<file path="src/rtl/serial_subtractor.sv">
// Bit-serial subtractor: diff = a - b - bin, one bit per clock, LSB first, start/done handshake.
// Optional signed-overflow flag output ovf when SUB_SIGNED_OVF_EN is defined.
module serial_subtractor #(
  parameter int unsigned WIDTH = 8
) (
  input  logic             clk,
  input  logic             rst_n,
  input  logic             start,
  input  logic [WIDTH-1:0] a,
  input  logic [WIDTH-1:0] b,
  input  logic             bin,
  output logic             ready,
  output logic             busy,
  output logic             done,
  output logic [WIDTH-1:0] diff,
  output logic             bout
`ifdef SUB_SIGNED_OVF_EN
  ,
  output logic             ovf
`endif
);

  localparam int unsigned CNT_W = $clog2(WIDTH);

  typedef enum logic [1:0] {
    S_IDLE  = 2'd0,
    S_SHIFT = 2'd1,
    S_DONE  = 2'd2
  } state_t;

  state_t             r_state;
  logic [WIDTH-1:0]   r_a_sr;
  logic [WIDTH-1:0]   r_b_sr;
  logic [WIDTH-1:0]   r_r_sr;
  logic               r_brw;
  logic [CNT_W-1:0]   r_cnt;
  logic               r_busy;
  logic               r_done;
  logic [WIDTH-1:0]   r_diff;
  logic               r_bout;
`ifdef SUB_SIGNED_OVF_EN
  logic               r_a_msb;
  logic               r_b_msb;
  logic               r_ovf;
`endif

  logic w_d;
  logic w_brw_nxt;
  logic w_last;

  // Full-subtractor cell on the current LSBs
  assign w_d       = r_a_sr[0] ^ r_b_sr[0] ^ r_brw;
  assign w_brw_nxt = (~r_a_sr[0] & r_b_sr[0]) | (~(r_a_sr[0] ^ r_b_sr[0]) & r_brw);
  assign w_last    = (r_cnt == CNT_W'(WIDTH - 1));

  always_ff @(posedge clk or negedge rst_n) begin
    if (!rst_n) begin
      r_state <= S_IDLE;
      r_a_sr  <= '0;
      r_b_sr  <= '0;
      r_r_sr  <= '0;
      r_brw   <= 1'b0;
      r_cnt   <= '0;
      r_busy  <= 1'b0;
      r_done  <= 1'b0;
      r_diff  <= '0;
      r_bout  <= 1'b0;
`ifdef SUB_SIGNED_OVF_EN
      r_a_msb <= 1'b0;
      r_b_msb <= 1'b0;
      r_ovf   <= 1'b0;
`endif
    end else begin
      r_done <= 1'b0;
      case (r_state)
        S_IDLE: begin
          if (start) begin
            r_a_sr  <= a;
            r_b_sr  <= b;
            r_brw   <= bin;
            r_r_sr  <= '0;
            r_cnt   <= '0;
            r_busy  <= 1'b1;
            r_state <= S_SHIFT;
`ifdef SUB_SIGNED_OVF_EN
            r_a_msb <= a[WIDTH-1];
            r_b_msb <= b[WIDTH-1];
`endif
          end
        end
        S_SHIFT: begin
          r_a_sr <= {1'b0, r_a_sr[WIDTH-1:1]};
          r_b_sr <= {1'b0, r_b_sr[WIDTH-1:1]};
          r_r_sr <= {w_d, r_r_sr[WIDTH-1:1]};
          r_brw  <= w_brw_nxt;
          r_cnt  <= r_cnt + CNT_W'(1);
          // Publish on the final bit so diff/bout are valid while done is high
          if (w_last) begin
            r_diff  <= {w_d, r_r_sr[WIDTH-1:1]};
            r_bout  <= w_brw_nxt;
            r_busy  <= 1'b0;
            r_done  <= 1'b1;
            r_state <= S_DONE;
`ifdef SUB_SIGNED_OVF_EN
            r_ovf   <= (r_a_msb ^ r_b_msb) & (w_d ^ r_a_msb);
`endif
          end
        end
        S_DONE: begin
          r_state <= S_IDLE;
        end
        default: begin
          r_state <= S_IDLE;
        end
      endcase
    end
  end

  assign ready = (r_state == S_IDLE);
  assign busy  = r_busy;
  assign done  = r_done;
  assign diff  = r_diff;
  assign bout  = r_bout;
`ifdef SUB_SIGNED_OVF_EN
  assign ovf   = r_ovf;
`endif

endmodule

</file>
<file path="config.mk">
export PLATFORM = asap7
export DESIGN_NAME = serial_subtractor
export DESIGN_NICKNAME = d
export VERILOG_FILES = /design/src/rtl/serial_subtractor.sv
export SDC_FILE = /design/constraint.sdc
export NUM_CORES = 1
export LEC_CHECK = 0
export BUFFER_PORTS_ARGS = -buffer_cell BUFx2_ASAP7_75t_R
export CORE_MARGIN = 1
export CORE_UTILIZATION = 57
export CORNER = TC
export CTS_CLUSTER_DIAMETER = 40
export DETAILED_ROUTE_END_ITERATION = 10
export GPL_ROUTABILITY_DRIVEN = 0
export PLACE_DENSITY = 0.91
export SLEW_MARGIN = 15
export SYNTH_ARGS = -nofsm -noshare
export SYNTH_HDL_FRONTEND = slang
export SYNTH_SLANG_ARGS = --single-unit
export TNS_END_PERCENT = 50
</file>
<file path="constraint.sdc">
# times in ps, capacitances in fF
create_clock -name clk -period 270 [get_ports clk]
set_clock_uncertainty 20 [all_clocks]
set_input_delay 27 -clock clk [delete_from_list [all_inputs] [get_ports clk]]
set_output_delay 27 -clock clk [all_outputs]
set_load 1 [all_outputs]
</file>
==> impl_results.md, run 1 <==
* CTS buffer count at 5
* Die H at 9.08 um
* PortBufs at 31
* Post-Synthesis Cells at 185
* DR iter-0 viols at 62
* Flops & latches, synth at 40
* Worst EP required at 223 ps
* RSZ-0062 raised after global routing: no
* Layout cell share with drive strength beyond 1 at 0.367
* Reg2Reg Launch Point: r_state[0]
* Area delta synth->final at 24.6%
* Remaining DRCs at 0
* Via density at 6.15
* MaxCap Viol Count at 0
* Post-CTS setup buffers at 0
* Via count at 2037
* Worst-Skew Late Latency at 54 ps
* First-pass GRT wire length at 827 um
* Grt ovf at 0
* Crit-path max cell delay at 78 ps
* Ys flop type: DFFASRHQNx1
* Least-Margin Pin Slew at 179 ps
* Worst-path cell chain: BUFx4f -> AND2x2 -> BUFx2
* I/O pin total at 32
* Drt total wl at 494 um
* CP Data Arrival Time at 216 ps
* Slew Limit Headroom at 0.441
* Leak Pwr at 21.8 nW
* DRT Pass-1 Iters at 3
* Post-DP HPWL at 347 um
* Maximum clock path buffer count at 2
* H-tree levels at 2
* Critical path startpoint category: flip-flop
* Worst hold slack at 2.55 ps
* Synth Cell Area at 28.6 sq um
* Sequential-to-total area share from yosys stat at 0.531
* CTS tree: done
* Clk Tree Root Cell: BUFx2
* Die X at 9.08 um
* Final Slew Violations at 0
* Status: completed
* Critical path endpoint category: output port
* Distinct cells, synth at 27
* Clk slew on worst S/H paths at 36 ps
* Final Hold Viols at 0
* Fin area at 35.6 sq um
* Num Clock Sinks at 40
* Crit share post-route at 0.974
* FP Rows at 25
* Vias in the first global route at 1886
* Top cells by count, synth: 40 x DFFASRHQNx1, 35 x INVx1, 15 x OR3x1
* Top post-synthesis cells by area: DFFASRHQNx1 53%, AOI21x1 5.7%, OA211x2 5.7%
* Routed WL per cell at 1.49 um
* Worst hold path class: in -> reg
* Final setup violation count at 0
* Worst Setup Path Type: reg -> out
* Core area at 47.4 sq um
* Setup TNS at 0 ps
* Largest net degree at the start of global routing at 41
* Gr usage total at 0.0823
* Avg Cell Area, Syn at 0.154 sq um
* Most common cell in the netlist: DFFASRHQNx1
* Async set-reset flop share out of synthesis at 1.00
* Fin crit period at 263 ps
* Warnings from Yosys at 1
* FMAX at 3.80 GHz
* Area leader, netlist: DFFASRHQNx1
* Filler cells at 232
* Area share of the largest cell type after synthesis at 0.531
* Total die area at 82.4 sq um
* Min-delay src: a[6]
* Total power at 0.883 mW
* Post-layout net count at 301
* Critical path origin: r_state[0]
* Ant diodes at 0
* Worst VDD drop at 5.81 mV
* Crit-path max FO at 19
* Initial Utilization at 0.603
* Cell Pwr Density at 24800 nW/um^2
* CP max stage cell: DFFASRHQNx1
* Placed Area at 33.2 sq um
* Antenna Nets Post-Route at 0
## where the power goes
part           total (mW)  internal (mW)  switching, mW  leakage (nW)
Combinational       0.436          0.226          0.211          14.2
Sequential          0.355          0.293         0.0622          6.88
Clock              0.0917         0.0366         0.0552         0.750
Total               0.883          0.555          0.328          21.8
## placed cells by master (no fill, tap or decap), types with 2 or more instances in the layout
master,Yosys,layout
BUFx3,1,6
AO21x1,5,5
AO32x1,2,2
INVx1,35,35
AO22x1,4,4
OR3x1,15,15
OAI21x1,3,3
DFFASRHQNx1,40,40
OAI22x1,6,6
OA21x2,11,11
TIEHIx1,1,40
NAND2x1,9,9
AND2x2,5,5
OA211x2,14,14
AOI21x1,14,14
OR4x1,2,2
BUFx2,5,60
## logic make-up (layout without fill, tap and decap cells)
family / count (synthesis) / count (layout) / share of synthesized area
AOI/OAI and AO/OA: 60 / 60 / 0.242
buffers and inverters: 49 / 106 / 0.111
DFF: 40 / 40 / 0.531
and+or+nand+nor: 34 / 34 / 0.108
adders and majority gates: 1 / 1 / 0.00714
other: 1 / 40 / 0.00153
## registers in the layout (all words and copies together) (netlist names)
register  flops
diff          8
r_a_sr        8
r_b_sr        8
r_r_sr        7
r_cnt         3
r_state       2
bout          1
busy          1
done          1
r_brw         1
## timing repair
action / CTS / global route
setup endpoints to repair: 0 / 1
resized for setup: 0 / 1
hold buffers: 21 / 2
endpoints found under the hold margin: 58 / 2
## metal layers
metal,track usage,wire [um]
M2,0.180,164
M3,0.160,250
M4,0.0212,48
M5,0.0449,31
M6,0,0
M7,0,0
## metrics by stage
stage / std cells / setup slack [ps] / util
after floorplan: 224 / 27.4 / -
after global placement: 300 / 22.9 / 0.701
after detailed placement: 300 / 17.5 / 0.701
after CTS: 329 / 3.83 / 0.748
after global routing: 331 / 0.625 / 0.751
final: 331 / 7.00 / 0.751
## worst paths after layout
check / end / slack (ps) / depth (start not counted)
setup / recovery: ready / 7 / 3
hold / removal: r_a_sr[6] / 3 / 5
setup reg to reg: r_state[0] / 9 / 4
hold reg to reg: r_r_sr[6] / 36 / 1
max in group asynchronous: r_a_sr[0] / 180 / 3
min in group asynchronous: r_a_sr[7] / 4 / 3
## worst max-delay path: cells and delay by family (launching register included)
kind / cells / cell delay, ps
and+or+nand+nor: 1 / 26
buffers and inverters: 2 / 56
DFF: 1 / 78
## area by class of cell
type / count / area, sq um / area share
inverter: 37 / 1.75 / 0.0491
clock inverter: 1 / 0.0875 / 0.00246
timing repair buffer: 61 / 4.58 / 0.129
tap: 50 / 1.46 / 0.0409
tie: 40 / 1.75 / 0.0491
clock buffer: 7 / 0.612 / 0.0172
multi-input combinational: 95 / 10.2 / 0.287
sequential: 40 / 15.2 / 0.426
No activity file was read; power rests on OpenSTA's default activity.
==> inputs of run 2 (changes only) <==
--- a/config.mk
+++ b/config.mk
@@ -7,12 +7,14 @@
 export LEC_CHECK = 0
 export BUFFER_PORTS_ARGS = -buffer_cell BUFx2_ASAP7_75t_R
 export CORE_MARGIN = 1
-export CORE_UTILIZATION = 57
+export CORE_UTILIZATION = 59
 export CORNER = TC
+export CTS_BUF_LIST = BUFx2_ASAP7_75t_R
 export CTS_CLUSTER_DIAMETER = 40
 export DETAILED_ROUTE_END_ITERATION = 10
 export GPL_ROUTABILITY_DRIVEN = 0
-export PLACE_DENSITY = 0.91
+export HOLD_SLACK_MARGIN = 3.0
+export PLACE_DENSITY = 0.93
 export SLEW_MARGIN = 15
 export SYNTH_ARGS = -nofsm -noshare
 export SYNTH_HDL_FRONTEND = slang
==> run 2 against run 1 <==
Effect of this change:
- worst setup slack lost 5.2 ps
- first-iteration DRC count decreased by 47%
- combinational power up 4.6%
- cell count is 3.9% higher
- power increased by 1.1%
- non-clock buffer count rose by 13
- clock power is 9.3% lower
- die area down 2.6%
- sequential share of layout area decreased by 1.0 points
- critical path depth increased by 3
- utilization up 3.0 points
- global-route usage rose by 1.1 points
- highest routed layer unchanged
==> impl_results.md, run 2 (synthesis results as in run 1) <==
* Status: completed
* Largest net degree at the start of global routing at 41 (unchanged)
* Slew Limit Headroom at 0.473 (+0.0314)
* Core area at 46.7 sq um (-1.5%)
* Crit-path max FO at 17 (-2)
* Antenna Nets Post-Route at 0 (unchanged)
* Worst hold slack at 5.45 ps (+2.91 ps)
* Final Non-Filler Cells at 344 (+3.9%)
* Commonest non-fill, non-tap cell in the layout: BUFx2
* Crit share post-route at 0.993 (+0.0192)
* Setup TNS at 0 ps (unchanged)
* Leak Pwr at 22.8 nW (+4.3%)
* Clock share of power at 0.093 (-0.011)
* FMAX at 3.73 GHz (-1.9%)
* CTS buffer count at 5 (unchanged)
* PortBufs at 31 (unchanged)
* Worst Setup Path Type: reg -> reg
* Cell Pwr Density at 24500 nW/um^2 (-1.3%)
* Final Slew Violations at 0 (unchanged)
* DR iter-0 viols at 33 (-47%)
* Clk slew on worst S/H paths at 34 ps (-2 ps)
* Gr usage total at 0.0931 (+0.0108)
* Num Clock Sinks at 40 (unchanged)
* Filler cells at 195 (-16%)
* Layout cell share with drive strength beyond 1 at 0.395 (+0.0280)
* First-pass GRT wire length at 918 um (+11%)
* Commonest cells after routing, fill and taps aside: 69 x BUFx2, 40 x DFFASRHQNx1, 40 x TIEHIx1
* Critical path endpoint category: flip-flop
* Placed Area at 33.4 sq um (+0.53%)
* Combinational power share at 0.510 (+0.016)
* I/O pin total at 32 (unchanged)
* Worst hold path class: in -> reg
* Reg area at 15.2 sq um (unchanged)
* MaxCap Viol Count at 0 (unchanged)
* CP Data Arrival Time at 287 ps (+71 ps)
* Internal at 0.552 mW (-0.44%)
* Footprint of the multi-input gates at 10.2 sq um (unchanged)
* Remaining DRCs at 0 (unchanged)
* DRT Pass-1 Iters at 4 (+1)
* Reg power frac at 0.397 (-0.005)
* Total die area at 80.3 sq um (-2.6%)
* Worst EP required at 289 ps (+66 ps)
* Fin area at 36.5 sq um (+2.4%)
* Switching Power at 0.341 mW (+3.8%)
* CTS tree: done
* Final Hold Viols at 0 (unchanged)
* Maximum clock path buffer count at 2 (unchanged)
* Core Util, Final at 0.782 (+0.0302)
* H-tree levels at 2 (unchanged)
* Worst VDD drop at 5.56 mV (-4.2%)
* Vias in the first global route at 2019 (+7.1%)
* Fin crit period at 268 ps (+5.17 ps)
* Die H at 8.96 um (-1.3%)
* Grt ovf at 0 (unchanged)
* Routed WL per cell at 1.65 um (+10%)
* Ant diodes at 0 (unchanged)
* Initial Utilization at 0.613 (+0.00942)
* Worst-Skew Late Latency at 56 ps (+2 ps)
* Clk Tree Root Cell: BUFx2
* Area delta synth->final at 27.6%
* Post-DP HPWL at 362 um (+4.5%)
* Least-Margin Pin Slew at 169 ps (-10.1 ps)
* Drt total wl at 567 um (+15%)
* Cells after DPL at 302 (+0.67%)
* Die X at 8.96 um (-1.3%)
* Via count at 2151 (+5.6%)
* Critical path startpoint category: flip-flop
* FP Rows at 25 (unchanged)
* Sw frac at 0.381 (+0.00971)
* Post-layout net count at 314 (+4.3%)
* Via density at 6.25 (+1.6%)
* Final setup violation count at 0 (unchanged)
run 2: final timing paths:
check	from	end	slack [ps]	cells past startpoint
setup / recovery	r_state[0]	diff[7]	2	6
hold / removal	a[5]	r_a_sr[5]	5	5
setup reg to reg	r_state[0]	diff[7]	2	6
hold reg to reg	r_a_sr[5]	r_a_sr[5]	34	1
max in group asynchronous	rst_n	r_state[1]	185	3
min in group asynchronous	rst_n	r_a_sr[6]	10	3
run 2: timing repair:
item                                    CTS  global route
hold buffers                             30             2
endpoints found under the setup margin    0             1
setup buffers                             0             2
hold endpoints to repair                 58             2
gates resized for setup                   0             0
run 2: metal layers:
metal / wire length (um) / up-vias / GRT usage
M1: - / 786 / -
M2: 160 / 1118 / 0.188
M3: 307 / 211 / 0.196
M4: 66 / 36 / 0.0289
M5: 32 / 0 / 0.0429
M6: 0 / 0 / 0
M7: 0 / - / 0
run 2: power by group through the flow:
stage	registers [mW]	logic (mW)	clock network, mW
detailed placement	0.360	0.435	0
finish	0.354	0.456	0.0832
global route	0.358	0.477	0.0890
global placement	0.358	0.428	0
floorplan	0.353	0.378	0
CTS	0.353	0.445	0.0828
run 2: critical path, cell delays in order, from the launching register on:
cell,delay (ps)
DFFASRHQNx1,69
BUFx3,26
OR4x1,48
OR2x6,36
INVx8,15
AND2x2,23
AO21x2,16
run 2: area by class of cell:
type,instances,share of cell area
Clock inverter,2,0.00400
Tap cell,50,0.0400
Sequential cell,40,0.416
Timing Repair Buffer,74,0.152
Multi-Input combinational cell,95,0.280
Inverter,37,0.0480
Tie cell,40,0.0480
Clock buffer,6,0.0120
run 2: stage by stage:
| stage | worst slack, ps | power [mW] |
|---|---|---|
| detailed placement | 17.8 | 0.795 |
| finish | 1.82 | 0.893 |
| CTS | 1.25 | 0.881 |
| global placement | 25.1 | 0.786 |
| global route | -0.151 | 0.924 |
| floorplan | 27.4 | 0.731 |
